`src/rtl/m8_frame_serializer.sv`:
```
// Fetches 12-bit frame words from the filler and shifts them out MSB-first as gapless NRZ at clk/CLK_DIV.
// First bit appears 3 cycles after enable; no backpressure, and enable low stops cleanly at the next word boundary.
module m8_frame_serializer #(
    parameter int CLK_DIV      = 20,
    parameter int FRAME_WORDS  = 1024,
    parameter int GROUP_FRAMES = 32
) (
    input  logic        clk,
    input  logic        reset,
    input  logic        enable,
    input  logic [11:0] dataWord,
    output logic        bufGetWord,
    output logic [9:0]  bufRdPointer,
    output logic [4:0]  cntGrp,
    output logic        serOut,
    output logic        bitStrobe,
    output logic        frameSync,
    output logic        busy
);

    typedef enum logic [1:0] {
        IDLE,
        REQ,
        WAIT,
        SHIFT
    } state_t;

    localparam logic [7:0] DIV_LAST  = 8'(CLK_DIV - 1);
    localparam logic [9:0] PTR_LAST  = 10'(FRAME_WORDS - 1);
    localparam logic [4:0] GRP_LAST  = 5'(GROUP_FRAMES - 1);
    localparam logic [3:0] BIT_FIRST = 4'd11;

    state_t      state;
    state_t      state_nxt;
    logic [11:0] shreg;
    logic [11:0] shreg_nxt;
    logic [11:0] hold;
    logic [11:0] hold_nxt;
    logic        cur_w0;
    logic        cur_w0_nxt;
    logic        hold_w0;
    logic        hold_w0_nxt;
    logic [3:0]  bitcnt;
    logic [3:0]  bitcnt_nxt;
    logic [7:0]  div;
    logic [7:0]  div_nxt;
    logic [9:0]  ptr_nxt;
    logic [4:0]  grp_nxt;

    logic        in_shift;
    logic        first_bit;
    logic        bit_end;
    logic        word_end;

    assign in_shift  = (state == SHIFT);
    assign first_bit = (bitcnt == BIT_FIRST);
    assign bit_end   = (div == DIV_LAST);
    assign word_end  = bit_end && (bitcnt == 4'd0);

    always_ff @(posedge clk or negedge reset) begin
        if (!reset) begin
            state        <= IDLE;
            shreg        <= '0;
            hold         <= '0;
            cur_w0       <= 1'b0;
            hold_w0      <= 1'b0;
            bitcnt       <= '0;
            div          <= '0;
            bufRdPointer <= '0;
            cntGrp       <= '0;
        end else begin
            state        <= state_nxt;
            shreg        <= shreg_nxt;
            hold         <= hold_nxt;
            cur_w0       <= cur_w0_nxt;
            hold_w0      <= hold_w0_nxt;
            bitcnt       <= bitcnt_nxt;
            div          <= div_nxt;
            bufRdPointer <= ptr_nxt;
            cntGrp       <= grp_nxt;
        end
    end

    always_comb begin
        state_nxt   = state;
        shreg_nxt   = shreg;
        hold_nxt    = hold;
        cur_w0_nxt  = cur_w0;
        hold_w0_nxt = hold_w0;
        bitcnt_nxt  = bitcnt;
        div_nxt     = div;
        ptr_nxt     = bufRdPointer;
        grp_nxt     = cntGrp;

        bufGetWord  = 1'b0;
        serOut      = 1'b0;
        bitStrobe   = 1'b0;
        frameSync   = 1'b0;
        busy        = (state != IDLE);

        case (state)
            IDLE: begin
                ptr_nxt = '0;
                if (enable) begin
                    state_nxt = REQ;
                end
            end

            REQ: begin
                bufGetWord = 1'b1;
                state_nxt  = WAIT;
            end

            // Word 0 arrives here; the enable level is deliberately ignored so it always goes out whole.
            WAIT: begin
                shreg_nxt  = dataWord;
                cur_w0_nxt = 1'b1;
                ptr_nxt    = 10'd1;
                bitcnt_nxt = BIT_FIRST;
                div_nxt    = '0;
                state_nxt  = SHIFT;
            end

            SHIFT: begin
                serOut     = shreg[11];
                bitStrobe  = (div == 8'd0);
                frameSync  = (div == 8'd0) && first_bit && cur_w0;
                bufGetWord = first_bit && (div == 8'd1);
                div_nxt    = bit_end ? 8'd0 : div + 8'd1;

                // Prefetched word lands one cycle after the strobe; remember whether it opens a frame.
                if (first_bit && (div == 8'd2)) begin
                    hold_nxt    = dataWord;
                    hold_w0_nxt = (bufRdPointer == 10'd0);
                end

                if (word_end) begin
                    if (enable) begin
                        shreg_nxt  = hold;
                        cur_w0_nxt = hold_w0;
                        bitcnt_nxt = BIT_FIRST;
                        if (bufRdPointer == PTR_LAST) begin
                            ptr_nxt = '0;
                            grp_nxt = (cntGrp == GRP_LAST) ? 5'd0 : cntGrp + 5'd1;
                        end else begin
                            ptr_nxt = bufRdPointer + 10'd1;
                        end
                    end else begin
                        ptr_nxt   = '0;
                        state_nxt = IDLE;
                    end
                end else if (bit_end) begin
                    shreg_nxt  = {shreg[10:0], 1'b0};
                    bitcnt_nxt = bitcnt - 4'd1;
                end
            end

            default: begin
                state_nxt = IDLE;
            end
        endcase
    end

endmodule

```
`config.mk`:
```
export PLATFORM = asap7
export DESIGN_NAME = m8_frame_serializer
export DESIGN_NICKNAME = d
export VERILOG_FILES = /design/src/rtl/m8_frame_serializer.sv
export SDC_FILE = /design/constraint.sdc
export NUM_CORES = 1
export LEC_CHECK = 0
export BUFFER_PORTS_ARGS = -buffer_cell BUFx4_ASAP7_75t_R
export CAP_MARGIN = 20
export CORE_AREA = 2 2 12.9 12
export CORNER = WC
export CTS_CLUSTER_DIAMETER = 5
export DETAILED_ROUTE_END_ITERATION = 6
export DIE_AREA = 0 0 14.9 14
export GPL_TIMING_DRIVEN = 0
export HOLD_SLACK_MARGIN = 3.0
export SLEW_MARGIN = 20
export SYNTH_ARGS = -nofsm -noshare
export SYNTH_HDL_FRONTEND = slang
export SYNTH_SLANG_ARGS = --single-unit
```
`constraint.sdc`:
```
# times in ps, capacitances in fF
create_clock -name clk -period 1210 [get_ports clk]
set_input_delay 60.5 -clock clk [delete_from_list [all_inputs] [get_ports clk]]
set_output_delay 60.5 -clock clk [all_outputs]
set_load 1 [all_outputs]
```
# Word level (Yosys, flattened, before mapping)
# Cells that the tools add are included.
# classes
add_sub_neg,4
n_eq_ne,15
mux,26
n_reduce_logical,18
# op_table
op,n
two-way mux 12 bit,3
two-way mux 10 bit,3
one-hot mux 10 bit (3 select lines),1
one-hot mux 12 bit (2 select lines),1
one-hot mux 8 bit (2 select lines),1
two-way mux 4 bit,3
"adder 10 x 1 -> 10 bit, second input constant",1
"equality test 10 bit, second input constant",1
logical NOT 10 bit,1
AND reduction 3 bit,3
"adder 8 x 1 -> 8 bit, second input constant",1
"equality test 8 x 1 -> 1 bit, second input constant",1
"equality test 8 x 2 -> 1 bit, second input constant",1
"equality test 8 x 5 -> 1 bit, second input constant",1
logical NOT 8 bit,1
two-way mux 8 bit,1
one-hot mux 2 bit (4 select lines),1
one-hot mux 4 bit (2 select lines),1
two-way mux 2 bit,3
"inequality test 2 bit, second input constant",3
"adder 5 x 1 -> 5 bit, second input constant",1
"equality test 5 bit, second input constant",1
logical AND 1 bit,5
two-way mux 1 bit,5
15 further kinds,19
# totals
register_bits,55
in_bits,15
out_inout_bits,20
elab_cells,72

# Longest topological paths before layout
# Gate-level depths: netlist of run 1.
# logic_depth
ltp_word,5
depth_mapped,9
ltp_nobuf,5

# Worst setup path before layout of run 1
# Ideal clock, no wire load.
# synth_path
kind,register to register
from,register div[1]
to,register shreg[10]
setup_time_ps,32.4
arrival_ps,469.5
t_required_ps,1177.6
setup_slack_ps,708.0
path_stages_with_launch,9
cell_sequence,DFFASRHQNx1 > OR2x2 > OR5x1 > AO221x1 > BUFx6f > BUFx3 > NAND2x1 > OA211x2 > BUFx6f
# synth_via
elab_chain_len,4
elab_cells_between_ends,7
# synth_lines
element,line,source
start: declaration,45,logic [7:0] div;
start signal: assignment,78,div <= div_nxt;
equality test 8 x 5 -> 1 bit (*),57,assign bit_end = (div == DIV_LAST);
logical AND 1 bit,58,assign word_end = bit_end && (bitcnt == 4'd0);
"inequality test 3 x 1 -> 1 bit (no source line), or another cell as far along",n/a,
AND reduction 3 bit (no source line) / one-hot mux 12 bit (2 select lines) (equally long branches),n/a,
end signal: assignment,73,shreg <= shreg_nxt;
end: declaration,35,logic [11:0] shreg;
# Every way passes the cells marked *; elsewhere a longest branch is shown, timed or not.
# A chain may end at the register's enable or synchronous reset.

# Final worst setup path of run 1
# Ends and elaborated chain as after synthesis.

==> results of run 1 <==
kinds of logic (layout without fill, tap and decap cells):
| kind of cell | Yosys count | after routing | share of synthesized area [%] |
|---|---|---|---|
| simple gates | 121 | 121 | 23.9 |
| compound gates | 85 | 85 | 19.8 |
| buf+inv | 63 | 105 | 9.83 |
| flops | 55 | 55 | 44.3 |
| xor+xnor | 6 | 6 | 2.08 |
| other cells | 1 | 55 | 0.0930 |
worst min path at each step:
stage / start / to / slack [ps] / cells past startpoint
floorplan: reset / bitcnt[0] / 32 / 0
global placement: cur_w0 / cur_w0 / 89 / 1
detailed placement: cur_w0 / cur_w0 / 94 / 1
CTS: reset / hold[5] / 11 / 1
global route: dataWord[0] / hold[0] / 9 / 2
finish: reset / hold[6] / 7 / 1
synth_stat cells (all sizes together), types with 8 or more instances:
master	number	area share (%)
DFFASRHQN	55	44
BUF	32	6.9
INV	31	2.9
NAND2	31	5.8
OA21	25	5.4
AND2	19	3.5
OR3	18	3.3
AO21	16	3.0
AOI21	16	4.0
NOR2	13	2.4
OA211	12	3.0
AND4	11	2.4
AND3	9	1.7
OR4	8	1.8
sequential cells by signal, summed over array words and instances, names as in the netlist:
signal	count
hold	12
shreg	12
bufRdPointer	10
div	8
cntGrp	5
bitcnt	4
state	2
cur_w0	1
hold_w0	1
placed cells by master (no fill, tap or decap), types with 9 or more instances in the layout:
cell type | netlist | routed
AND3x1_ASAP7_75t_R | 9 | 9
AO21x1_ASAP7_75t_R | 16 | 16
BUFx2_ASAP7_75t_R | 16 | 18
AOI21x1_ASAP7_75t_R | 16 | 16
INVx1_ASAP7_75t_R | 31 | 31
AND4x1_ASAP7_75t_R | 9 | 9
OA211x2_ASAP7_75t_R | 12 | 12
TIEHIx1_ASAP7_75t_R | 1 | 55
OA21x2_ASAP7_75t_R | 25 | 25
OR3x1_ASAP7_75t_R | 18 | 18
NOR2x1_ASAP7_75t_R | 13 | 13
NAND2x1_ASAP7_75t_R | 31 | 31
AND2x2_ASAP7_75t_R | 19 | 19
BUFx4_ASAP7_75t_R | 0 | 39
DFFASRHQNx1_ASAP7_75t_R | 55 | 55
BUFx6f_ASAP7_75t_R | 12 | 12
critical path: stages (launching register included):
cell and delay [ps]:
DFFASRHQNx1_ASAP7_75t_R 132, OR2x2_ASAP7_75t_R 58, OR5x1_ASAP7_75t_R 94, AO221x1_ASAP7_75t_R 57, BUFx6f_ASAP7_75t_R 37, BUFx3_ASAP7_75t_R 47, NAND2x1_ASAP7_75t_R 21, OA211x2_ASAP7_75t_R 44
BUFx6f_ASAP7_75t_R 23
power by group:
group	internal, mW	switching [mW]
Sequential	0.0311	0.000820
Clock	0.00984	0.0129
Combinational	0.00367	0.00328
Total	0.0446	0.0170
layer usage:
metal  up-vias  GRT usage [%]  wire length [µm]
M1        1259              -                 -
M2        1922           14.2               437
M3         131           9.76               418
M4          23           1.85                68
M5           0           1.30                25
M6           0              0                 0
M7           -              0                 0
cell type report:
cell class	count	area (µm²)	area share (%)
multi-input cells	212	21.5	38.5
flip-flops and latches	55	20.8	37.4
repair buffers	34	3.47	6.22
plain buffers	32	3.27	5.85
tie cells	55	2.41	4.31
well taps	72	2.10	3.76
inverters	31	1.36	2.43
clock buffers	8	0.860	1.54
stage by stage:
stage               hold slack (ps)  utilization (%)  instance area, µm²
finish                         6.99             53.2                55.8
global route                   8.84             53.2                55.8
CTS                            11.5             53.2                55.8
detailed placement             93.5             52.3                55.0
global placement               89.4             52.3                55.0
floorplan                      32.3                -                49.4
==> flow_summary.html, run 1 <==
<table>
<tr><th>Metric</th><th>Value</th></tr>
<tr><th colspan="2">Run status</th></tr>
<tr><td>Run status</td><td>finished, final reports clean</td></tr>
<tr><th colspan="2">Global route</th></tr>
<tr><td>Maximum number of pins on one net before global-route repair</td><td>56</td></tr>
<tr><td>Vias in the first global route</td><td>2921</td></tr>
<tr><td>Global-route wire length before repair</td><td>1530 µm</td></tr>
<tr><td>Total gr overflow</td><td>0</td></tr>
<tr><td>Overall routing resource usage</td><td>5.53%</td></tr>
<tr><th colspan="2">STA</th></tr>
<tr><td>Minimum setup slack in the final design</td><td>667 ps</td></tr>
<tr><td>Clk_skew</td><td>6.43 ps</td></tr>
<tr><td>Maximum frequency from static timing analysis</td><td>1840 MHz</td></tr>
<tr><td>Slew at the pin closest to its max-slew limit</td><td>195 ps</td></tr>
<tr><td>Fraction of the cycle the final worst path needs</td><td>44.8%</td></tr>
<tr><td>Number of max-slew violations in the final report</td><td>0</td></tr>
<tr><td>Total setup violations reported at the end of the flow</td><td>0</td></tr>
<tr><td>Max-Slew Margin vs Limit</td><td>39.0%</td></tr>
<tr><td>Final Hold Fails</td><td>0</td></tr>
<tr><td>Min Tclk post-route</td><td>543 ps</td></tr>
<tr><td>Sum Neg Setup Slack</td><td>0 ps</td></tr>
<tr><td>Setup repair after global routing missed its margin</td><td>no</td></tr>
<tr><th colspan="2">Setup path</th></tr>
<tr><td>Capture point of the critical path</td><td>shreg[10]</td></tr>
<tr><td>Category of the worst setup path capture point</td><td>register</td></tr>
<tr><td>Worst reg2reg setup slack</td><td>667 ps</td></tr>
<tr><td>Reg-to-Reg End</td><td>shreg[10]</td></tr>
<tr><td>Launching element type of the critical path</td><td>register</td></tr>
<tr><td>Arrival @ worst endpoint</td><td>602 ps</td></tr>
<tr><td>Type of the setup path with the least slack</td><td>register to register</td></tr>
<tr><td>Start of the worst register-to-register path</td><td>div[1]</td></tr>
<tr><td>First element of the critical path</td><td>div[1]</td></tr>
<tr><td>Data required, critical path</td><td>1270 ps</td></tr>
<tr><td>Critical path peak fanout</td><td>10</td></tr>
<tr><td>Cell depth of the worst flop-to-flop path</td><td>8</td></tr>
<tr><th colspan="2">Placed design</th></tr>
<tr><td>Count of buffers from port buffering</td><td>34</td></tr>
<tr><td>Routability congestion estimate from global placement</td><td>0.528</td></tr>
<tr><td>Post-detailed-placement half-perimeter wirelength</td><td>673 µm</td></tr>
<tr><td>Placed insts</td><td>491</td></tr>
<tr><td>Setup Slack @ Placement</td><td>676 ps</td></tr>
<tr><th colspan="2">Final layout</th></tr>
<tr><td>Total Nets Final</td><td>441</td></tr>
<tr><td>Count of placed standard cells in the final layout, fillers left out</td><td>499</td></tr>
<tr><td>Area added between synthesis and finish</td><td>18.7%</td></tr>
<tr><td>Ratio of cells with drive above 1 in the final layout</td><td>34.0%</td></tr>
<tr><td>Filler Cell Count</td><td>593</td></tr>
<tr><td>Diode insertion count for antenna repair</td><td>0</td></tr>
<tr><th colspan="2">Detailed routing</th></tr>
<tr><td>Pre-antenna DRT Iters</td><td>4</td></tr>
<tr><td>Final wirelength</td><td>950 µm</td></tr>
<tr><td>Detailed router's first-iteration violation count</td><td>133</td></tr>
<tr><td>Antenna violation net count after detailed routing</td><td>0</td></tr>
<tr><td>DRC Markers</td><td>0</td></tr>
<tr><td>Count of vias placed by the detailed router</td><td>3335</td></tr>
<tr><td>Via density per instance</td><td>6.68</td></tr>
<tr><td>Routed WL per cell</td><td>1.90 µm</td></tr>
<tr><th colspan="2">Clock tree</th></tr>
<tr><td>Clock latency on the worst-skew pair</td><td>85 ps</td></tr>
<tr><td>Clk Tree Root Cell</td><td>BUFx4_ASAP7_75t_R</td></tr>
<tr><td>CTS HTree Levels</td><td>2</td></tr>
<tr><td>Maximum number of buffers from clock root to sink</td><td>2</td></tr>
<tr><td>Total CTS buffers</td><td>5</td></tr>
<tr><td>Clock-pin slew of the registers on the worst-case setup and hold paths</td><td>45 ps</td></tr>
<tr><td>Setup bufs post-CTS</td><td>0</td></tr>
<tr><td>CTS hold repair buffers</td><td>0</td></tr>
<tr><td>CTS Sinks</td><td>55</td></tr>
<tr><td>Clock tree from TritonCTS</td><td>done</td></tr>
<tr><td>Number of resized instances in the post-cts repair step</td><td>0</td></tr>
<tr><th colspan="2">Synthesis</th></tr>
<tr><td>Yosys warnings</td><td>1</td></tr>
<tr><td>Post-Synthesis Cell Area</td><td>47.0 µm²</td></tr>
<tr><td>Top FF cell, synth</td><td>DFFASRHQNx1_ASAP7_75t_R</td></tr>
<tr><td>Sequential fraction of the synthesis area</td><td>44.3%</td></tr>
<tr><td>FFs w/ async S/R, synth</td><td>100%</td></tr>
<tr><td>Number of flip-flops and latches in the synthesized netlist</td><td>55</td></tr>
<tr><td>Number of cells produced by synthesis</td><td>331</td></tr>
<tr><td>Average cell area after synthesis</td><td>0.142 µm²</td></tr>
<tr><td>Unique masters post-synth</td><td>31</td></tr>
<tr><th colspan="2">Floorplan</th></tr>
<tr><td>Vertical extent of the die</td><td>14 µm</td></tr>
<tr><td>Initial Util</td><td>44.8%</td></tr>
<tr><td>Top-Level Pins</td><td>35</td></tr>
<tr><td>Floorplan die width</td><td>14.9 µm</td></tr>
<tr><td>Floorplan Core Area</td><td>105 µm²</td></tr>
<tr><td>Num rows</td><td>36</td></tr>
<tr><td>Total die area</td><td>209 µm²</td></tr>
<tr><th colspan="2">Worst hold path</th></tr>
<tr><td>Type of the tightest min-delay check</td><td>input pin to async pin</td></tr>
<tr><th colspan="2">Run</th></tr>
<tr><td>Max-cap violations</td><td>0</td></tr>
<tr><th colspan="2">Power and ir drop</th></tr>
<tr><td>Total power draw</td><td>0.0622 mW</td></tr>
<tr><td>Leak Pwr</td><td>656 nW</td></tr>
<tr><td>Total power per unit cell area</td><td>1110 nW/µm²</td></tr>
<tr><td>Peak ir drop on the vdd network</td><td>0.588 mV</td></tr>
</table>
(Power assumes the default switching activity.)
==> inputs of run 2 (changes only) <==
==> constraint.sdc (replaced) <==
# times in ps, capacitances in fF
create_clock -name clk -period 550 [get_ports clk]
set_input_delay 27.5 -clock clk [delete_from_list [all_inputs] [get_ports clk]]
set_output_delay 27.5 -clock clk [all_outputs]
set_load 1 [all_outputs]
==> flow_summary.html, run 2 (same netlist as run 1, synthesis figures left out) <==
<table>
<tr><th>Metric</th><th>Value</th></tr>
<tr><th colspan="2">Final layout</th></tr>
<tr><td>Area added between synthesis and finish</td><td>21.2%</td></tr>
<tr><td>Most frequent cells in the layout</td><td>DFFASRHQNx1_ASAP7_75t_R, TIEHIx1_ASAP7_75t_R, BUFx4_ASAP7_75t_R</td></tr>
<tr><td>Total Nets Final</td><td>457</td></tr>
<tr><td>Ratio of cells with drive above 1 in the final layout</td><td>36.3%</td></tr>
<tr><td>Filler Cell Count</td><td>605</td></tr>
<tr><td>Diode insertion count for antenna repair</td><td>0</td></tr>
<tr><td>Largest registers in the final layout</td><td>hold (12), shreg (12), bufRdPointer (10)</td></tr>
<tr><th colspan="2">STA</th></tr>
<tr><td>Sum Neg Setup Slack</td><td>0 ps</td></tr>
<tr><td>Max-Slew Margin vs Limit</td><td>47.3%</td></tr>
<tr><td>Final Hold Fails</td><td>0</td></tr>
<tr><td>Total setup violations reported at the end of the flow</td><td>0</td></tr>
<tr><td>Number of max-slew violations in the final report</td><td>0</td></tr>
<tr><td>Minimum setup slack in the final design</td><td>16.9 ps</td></tr>
<tr><td>Setup repair after global routing missed its margin</td><td>no</td></tr>
<tr><td>Slew at the pin closest to its max-slew limit</td><td>169 ps</td></tr>
<tr><td>Clk_skew</td><td>6.47 ps</td></tr>
<tr><td>Min Tclk post-route</td><td>533 ps</td></tr>
<tr><td>Maximum frequency from static timing analysis</td><td>1880 MHz</td></tr>
<tr><td>Fraction of the cycle the final worst path needs</td><td>96.9%</td></tr>
<tr><th colspan="2">Clock tree</th></tr>
<tr><td>Clock latency on the worst-skew pair</td><td>86 ps</td></tr>
<tr><td>CTS HTree Levels</td><td>2</td></tr>
<tr><td>Maximum number of buffers from clock root to sink</td><td>2</td></tr>
<tr><td>Clock tree from TritonCTS</td><td>done</td></tr>
<tr><td>Clk Tree Root Cell</td><td>BUFx4_ASAP7_75t_R</td></tr>
<tr><td>Number of resized instances in the post-cts repair step</td><td>0</td></tr>
<tr><td>Clock-pin slew of the registers on the worst-case setup and hold paths</td><td>45 ps</td></tr>
<tr><td>Total CTS buffers</td><td>5</td></tr>
<tr><td>CTS Sinks</td><td>55</td></tr>
<tr><th colspan="2">Setup path</th></tr>
<tr><td>Max incr delay on CP</td><td>128 ps</td></tr>
<tr><td>First element of the critical path</td><td>div[0]</td></tr>
<tr><td>Reg-to-Reg End</td><td>shreg[9]</td></tr>
<tr><td>Capture point of the critical path</td><td>shreg[9]</td></tr>
<tr><td>Path length in cells of the critical path</td><td>8</td></tr>
<tr><td>Critical path peak fanout</td><td>10</td></tr>
<tr><td>Cell depth of the worst flop-to-flop path</td><td>8</td></tr>
<tr><td>Launching element type of the critical path</td><td>register</td></tr>
<tr><td>Family with the most delay on the worst path</td><td>simple AND/OR/NAND/NOR gates</td></tr>
<tr><td>Start of the worst register-to-register path</td><td>div[0]</td></tr>
<tr><td>Worst reg2reg setup slack</td><td>17 ps</td></tr>
<tr><td>Data required, critical path</td><td>610 ps</td></tr>
<tr><td>Worst path bufs/invs</td><td>3</td></tr>
<tr><td>Type of the setup path with the least slack</td><td>register to register</td></tr>
<tr><td>Most frequent cell on the critical path</td><td>BUFx6f_ASAP7_75t_R</td></tr>
<tr><td>Slowest library cell on the worst path</td><td>DFFASRHQNx1_ASAP7_75t_R</td></tr>
<tr><td>CP cell instances</td><td>OR2x2 -&gt; OR5x1 -&gt; AO221x1 -&gt; BUFx6f -&gt; BUFx3 -&gt; NAND2x1 -&gt; OA211x2 -&gt; BUFx6f</td></tr>
<tr><td>Arrival @ worst endpoint</td><td>593 ps</td></tr>
<tr><td>Category of the worst setup path capture point</td><td>register</td></tr>
<tr><th colspan="2">Detailed routing</th></tr>
<tr><td>Routed WL per cell</td><td>1.87 µm</td></tr>
<tr><td>Pre-antenna DRT Iters</td><td>2</td></tr>
<tr><td>Via density per instance</td><td>6.60</td></tr>
<tr><td>DRC Markers</td><td>0</td></tr>
<tr><td>Count of vias placed by the detailed router</td><td>3401</td></tr>
<tr><td>Antenna violation net count after detailed routing</td><td>0</td></tr>
<tr><td>Final wirelength</td><td>962 µm</td></tr>
<tr><td>Detailed router's first-iteration violation count</td><td>70</td></tr>
<tr><th colspan="2">Global route</th></tr>
<tr><td>Global-route wire length before repair</td><td>1550 µm</td></tr>
<tr><td>Overall routing resource usage</td><td>5.60%</td></tr>
<tr><td>Vias in the first global route</td><td>3031</td></tr>
<tr><td>Total gr overflow</td><td>0</td></tr>
<tr><td>Maximum number of pins on one net before global-route repair</td><td>48</td></tr>
<tr><th colspan="2">Power and ir drop</th></tr>
<tr><td>Peak ir drop on the vdd network</td><td>1.31 mV</td></tr>
<tr><td>Leak Pwr</td><td>673 nW</td></tr>
<tr><td>Total power per unit cell area</td><td>2410 nW/µm²</td></tr>
<tr><th colspan="2">Worst hold path</th></tr>
<tr><td>Hold Path Cell Cnt</td><td>3</td></tr>
<tr><td>Type of the tightest min-delay check</td><td>input pin to register</td></tr>
<tr><th colspan="2">Floorplan</th></tr>
<tr><td>Floorplan Core Area</td><td>105 µm²</td></tr>
<tr><td>Top-Level Pins</td><td>35</td></tr>
<tr><td>Initial Util</td><td>44.8%</td></tr>
<tr><td>Num rows</td><td>36</td></tr>
<tr><td>Total die area</td><td>209 µm²</td></tr>
<tr><td>Vertical extent of the die</td><td>14 µm</td></tr>
<tr><td>Floorplan die width</td><td>14.9 µm</td></tr>
<tr><th colspan="2">Placed design</th></tr>
<tr><td>Routability congestion estimate from global placement</td><td>0.528</td></tr>
<tr><td>Setup Slack @ Placement</td><td>16.4 ps</td></tr>
<tr><td>Post-detailed-placement half-perimeter wirelength</td><td>673 µm</td></tr>
<tr><td>Count of buffers from port buffering</td><td>34</td></tr>
<tr><th colspan="2">Run</th></tr>
<tr><td>Max-cap violations</td><td>0</td></tr>
<tr><th colspan="2">Run status</th></tr>
<tr><td>Run status</td><td>finished, final reports clean</td></tr>
</table>
-- run 2: cell count changes in the layout (fill, tap and decap cells not counted), sizes merged --
| cell | change |
|---|---|
| BUF | +16 |
-- run 2: per-stage QoR --
stage,hold slack (ps),cell area [µm²],utilization (%),std cells,power [mW]
2_1_floorplan,-0.748,49.4,-,385,0.0822
3_3_place_gp,80.6,55.0,52.3,491,0.0881
3_5_place_dp,80.9,55.0,52.3,491,0.0882
4_1_cts,6.21,56.9,54.2,514,0.139
5_1_grt,5.14,57.0,54.3,515,0.142
6_report,8.14,57.0,54.3,515,0.137
-- run 2: worst min path at each step --
stage	from	endpoint	slack [ps]
finish	dataWord[0]	hold[0]	8
global placement	dataWord[0]	hold[0]	81
floorplan	reset	bitcnt[0]	-0.7
global route	dataWord[0]	hold[0]	5
CTS	dataWord[3]	hold[3]	6
detailed placement	dataWord[0]	hold[0]	81
-- run 2: area by class of cell --
cell class / instances / area, µm² / share of cell area [%]
timing repair buffer: 50 / 4.64 / 8.14
clock buffer: 8 / 0.860 / 1.51
multi-input combinational: 212 / 21.5 / 37.7
tap: 72 / 2.10 / 3.68
inverter: 31 / 1.36 / 2.38
sequential: 55 / 20.8 / 36.6
buffer: 32 / 3.27 / 5.73
tie: 55 / 2.41 / 4.22
-- run 2: per-layer routing --
metal  vias to the layer above  wire length (µm)  GRT usage [%]
M1                        1291                 -              -
M5                           0                24           1.26
M3                         169               431           10.2
M4                          23                73           1.76
M2                        1918               433           14.1
M7                           -                 0              0
M6                           0                 0              0
-- run 2: what timing repair did --
action | 4_1_cts | 5_1_grt
setup endpoints to repair | 0 | 9
hold endpoints to repair | 67 | 0
setup buffers | 0 | 1
hold buffers | 15 | 0
-- run 2: worst min-delay path, cell delays in order --
cell                delay (ps)
BUFx2_ASAP7_75t_R           23
BUFx4_ASAP7_75t_R           38
OA21x2_ASAP7_75t_R          35
-- run 2: where the power goes --
| group | switching (mW) | internal [mW] |
|---|---|---|
| clock | 0.0282 | 0.0216 |
| sequential | 0.00180 | 0.0683 |
| combinational | 0.00761 | 0.00915 |
==> inputs of run 3 (changes only) <==
--- a/config.mk
+++ b/config.mk
@@ -9,6 +9,7 @@
 export CAP_MARGIN = 20
 export CORE_AREA = 2 2 12.9 12
 export CORNER = WC
+export CTS_BUF_LIST = BUFx8_ASAP7_75t_R BUFx16f_ASAP7_75t_R
 export CTS_CLUSTER_DIAMETER = 5
 export DETAILED_ROUTE_END_ITERATION = 6
 export DIE_AREA = 0 0 14.9 14
==> flow_summary.html, run 3 (same netlist as run 1, synthesis figures left out) <==
<table>
<tr><th>Metric</th><th>Value</th></tr>
<tr><th colspan="2">Final layout</th></tr>
<tr><td>Most frequent cells in the layout</td><td>DFFASRHQNx1_ASAP7_75t_R, TIEHIx1_ASAP7_75t_R, BUFx4_ASAP7_75t_R</td></tr>
<tr><td>Area added between synthesis and finish</td><td>21.2%</td></tr>
<tr><td>Design area</td><td>57.0 µm²</td></tr>
<tr><td>Largest registers in the final layout</td><td>hold (12), shreg (12), bufRdPointer (10)</td></tr>
<tr><td>Ratio of cells with drive above 1 in the final layout</td><td>35.6%</td></tr>
<tr><td>Diode insertion count for antenna repair</td><td>0</td></tr>
<tr><td>Total Nets Final</td><td>455</td></tr>
<tr><th colspan="2">Setup path</th></tr>
<tr><td>Cell depth of the worst flop-to-flop path</td><td>8</td></tr>
<tr><td>Category of the worst setup path capture point</td><td>register</td></tr>
<tr><td>Type of the setup path with the least slack</td><td>register to register</td></tr>
<tr><td>CP cell instances</td><td>OR2x2 -&gt; OR5x1 -&gt; AO221x1 -&gt; BUFx6f -&gt; BUFx3 -&gt; NAND2x1 -&gt; OA211x2 -&gt; BUFx6f</td></tr>
<tr><td>Most frequent cell on the critical path</td><td>BUFx6f_ASAP7_75t_R</td></tr>
<tr><td>Launching element type of the critical path</td><td>register</td></tr>
<tr><td>Data required, critical path</td><td>592 ps</td></tr>
<tr><td>Worst reg2reg setup slack</td><td>19 ps</td></tr>
<tr><td>Family with the most delay on the worst path</td><td>simple AND/OR/NAND/NOR gates</td></tr>
<tr><td>Arrival @ worst endpoint</td><td>573 ps</td></tr>
<tr><td>Worst path bufs/invs</td><td>3</td></tr>
<tr><td>Start of the worst register-to-register path</td><td>div[0]</td></tr>
<tr><td>Max incr delay on CP</td><td>122 ps</td></tr>
<tr><td>Reg-to-Reg End</td><td>shreg[9]</td></tr>
<tr><td>Slowest library cell on the worst path</td><td>DFFASRHQNx1_ASAP7_75t_R</td></tr>
<tr><td>Critical path peak fanout</td><td>10</td></tr>
<tr><th colspan="2">Clock tree</th></tr>
<tr><td>CTS HTree Levels</td><td>2</td></tr>
<tr><td>Clock-pin slew of the registers on the worst-case setup and hold paths</td><td>29 ps</td></tr>
<tr><td>CTS Sinks</td><td>55</td></tr>
<tr><td>Clock latency on the worst-skew pair</td><td>71 ps</td></tr>
<tr><td>Clock tree from TritonCTS</td><td>done</td></tr>
<tr><td>Total CTS buffers</td><td>5</td></tr>
<tr><td>Maximum number of buffers from clock root to sink</td><td>2</td></tr>
<tr><td>Clk Tree Root Cell</td><td>BUFx8_ASAP7_75t_R</td></tr>
<tr><th colspan="2">Worst hold path</th></tr>
<tr><td>Type of the tightest min-delay check</td><td>input pin to async pin</td></tr>
<tr><th colspan="2">Placed design</th></tr>
<tr><td>Routability congestion estimate from global placement</td><td>0.528</td></tr>
<tr><td>Count of buffers from port buffering</td><td>34</td></tr>
<tr><td>Cell area after placement</td><td>55.0 µm²</td></tr>
<tr><td>Post-detailed-placement half-perimeter wirelength</td><td>673 µm</td></tr>
<tr><th colspan="2">Global route</th></tr>
<tr><td>Total gr overflow</td><td>0</td></tr>
<tr><td>Global-route wire length before repair</td><td>1540 µm</td></tr>
<tr><td>Vias in the first global route</td><td>3018</td></tr>
<tr><td>Overall routing resource usage</td><td>5.59%</td></tr>
<tr><td>Maximum number of pins on one net before global-route repair</td><td>56</td></tr>
<tr><th colspan="2">STA</th></tr>
<tr><td>Sum Neg Setup Slack</td><td>0 ps</td></tr>
<tr><td>Slew at the pin closest to its max-slew limit</td><td>200 ps</td></tr>
<tr><td>Clk_skew</td><td>4.00 ps</td></tr>
<tr><td>Maximum frequency from static timing analysis</td><td>1880 MHz</td></tr>
<tr><td>Fraction of the cycle the final worst path needs</td><td>96.5%</td></tr>
<tr><td>Setup repair after global routing missed its margin</td><td>no</td></tr>
<tr><td>Min Tclk post-route</td><td>531 ps</td></tr>
<tr><td>Final Hold Fails</td><td>0</td></tr>
<tr><td>Number of max-slew violations in the final report</td><td>0</td></tr>
<tr><td>Max-Slew Margin vs Limit</td><td>37.6%</td></tr>
<tr><td>Total setup violations reported at the end of the flow</td><td>0</td></tr>
<tr><th colspan="2">Floorplan</th></tr>
<tr><td>Floorplan die width</td><td>14.9 µm</td></tr>
<tr><td>Total die area</td><td>209 µm²</td></tr>
<tr><td>Initial Util</td><td>44.8%</td></tr>
<tr><td>Vertical extent of the die</td><td>14 µm</td></tr>
<tr><td>Num rows</td><td>36</td></tr>
<tr><td>Floorplan Core Area</td><td>105 µm²</td></tr>
<tr><td>Top-Level Pins</td><td>35</td></tr>
<tr><th colspan="2">Detailed routing</th></tr>
<tr><td>Via density per instance</td><td>6.64</td></tr>
<tr><td>Antenna violation net count after detailed routing</td><td>0</td></tr>
<tr><td>Pre-antenna DRT Iters</td><td>2</td></tr>
<tr><td>DRC Markers</td><td>0</td></tr>
<tr><td>Routed WL per cell</td><td>1.86 µm</td></tr>
<tr><td>Detailed router's first-iteration violation count</td><td>89</td></tr>
<tr><td>Count of vias placed by the detailed router</td><td>3405</td></tr>
<tr><td>Final wirelength</td><td>953 µm</td></tr>
<tr><th colspan="2">Power and ir drop</th></tr>
<tr><td>Leak Pwr</td><td>674 nW</td></tr>
<tr><td>Proportion of power drawn by the clock network</td><td>38.3%</td></tr>
<tr><td>Peak ir drop on the vdd network</td><td>1.73 mV</td></tr>
<tr><td>Sequential fraction of design power</td><td>49.7%</td></tr>
<tr><td>Total power per unit cell area</td><td>2500 nW/µm²</td></tr>
<tr><td>Switching power as a share of total power</td><td>27.1%</td></tr>
<tr><td>Combinational share of power</td><td>12.0%</td></tr>
<tr><td>Internal power</td><td>0.103 mW</td></tr>
<tr><td>Net Sw Power</td><td>0.0386 mW</td></tr>
<tr><th colspan="2">Run status</th></tr>
<tr><td>Run status</td><td>finished, final reports clean</td></tr>
<tr><th colspan="2">Run</th></tr>
<tr><td>Max-cap violations</td><td>0</td></tr>
</table>
run 3: cell types whose count changed in the layout (fill, tap and decap cells not counted):
cell	before	now
INVx1_ASAP7_75t_R	31	33
BUFx10_ASAP7_75t_R	1	0
BUFx2_ASAP7_75t_R	34	30
BUFx8_ASAP7_75t_R	0	5
BUFx4_ASAP7_75t_R	39	34
INVx2_ASAP7_75t_R	0	1
run 3: layout make-up:
cell class | count | area [µm²]
flip-flops and latches | 55 | 20.8
inverters | 31 | 1.36
tie cells | 55 | 2.41
repair buffers | 48 | 4.49
clock buffers | 5 | 0.875
plain buffers | 32 | 3.27
fillers | 605 | 48.0
multi-input cells | 212 | 21.5
well taps | 72 | 2.10
clock inverters | 3 | 0.146
run 3: what timing repair did:
action,4_1_cts,5_1_grt
gates resized for setup,0,0
setup endpoints to repair,0,3
setup buffers,0,1
hold buffers,13,0
endpoints found under the hold margin,26,0
run 3: how the worst max path moves through the flow:
stage	endpoint	depth (start not counted)	slack (ps)	from
2_1_floorplan	shreg[10]	8	48	div[1]
3_3_place_gp	shreg[9]	8	16	div[1]
3_5_place_dp	shreg[9]	8	16	div[1]
4_1_cts	shreg[9]	8	10	div[1]
5_1_grt	shreg[9]	8	5	div[0]
6_report	shreg[9]	8	19	div[0]
run 3: metrics by stage:
stage	cells	total power [mW]	hold WS, ps	utilization (%)	setup WS, ps
after global routing	513	0.147	20.9	54.3	4.88
after detailed placement	491	0.0882	80.9	52.3	16.4
final	513	0.142	13.4	54.3	19.0
after floorplan	385	0.0822	-0.748	-	48.0
after CTS	512	0.144	22.3	54.2	9.71
after global placement	491	0.0881	80.6	52.3	16.4
run 3: power by group through the flow:
stage                     combinational [mW]  sequential [mW]  clock, mW
final                                 0.0171           0.0707     0.0546
after global routing                  0.0181           0.0708     0.0580
after CTS                             0.0171           0.0707     0.0559
after detailed placement              0.0159           0.0723          0
after global placement                0.0158           0.0723          0
after floorplan                       0.0101           0.0721          0
run 3: per-layer routing:
layer  routed length, µm  GRT usage [%]  vias up
M1                     -              -     1287
M2                   430           14.1     1942
M3                   429           10.1      154
M4                    68           1.81       22
M5                    25           1.38        0
M6                     0              0        0
M7                     0              0        -
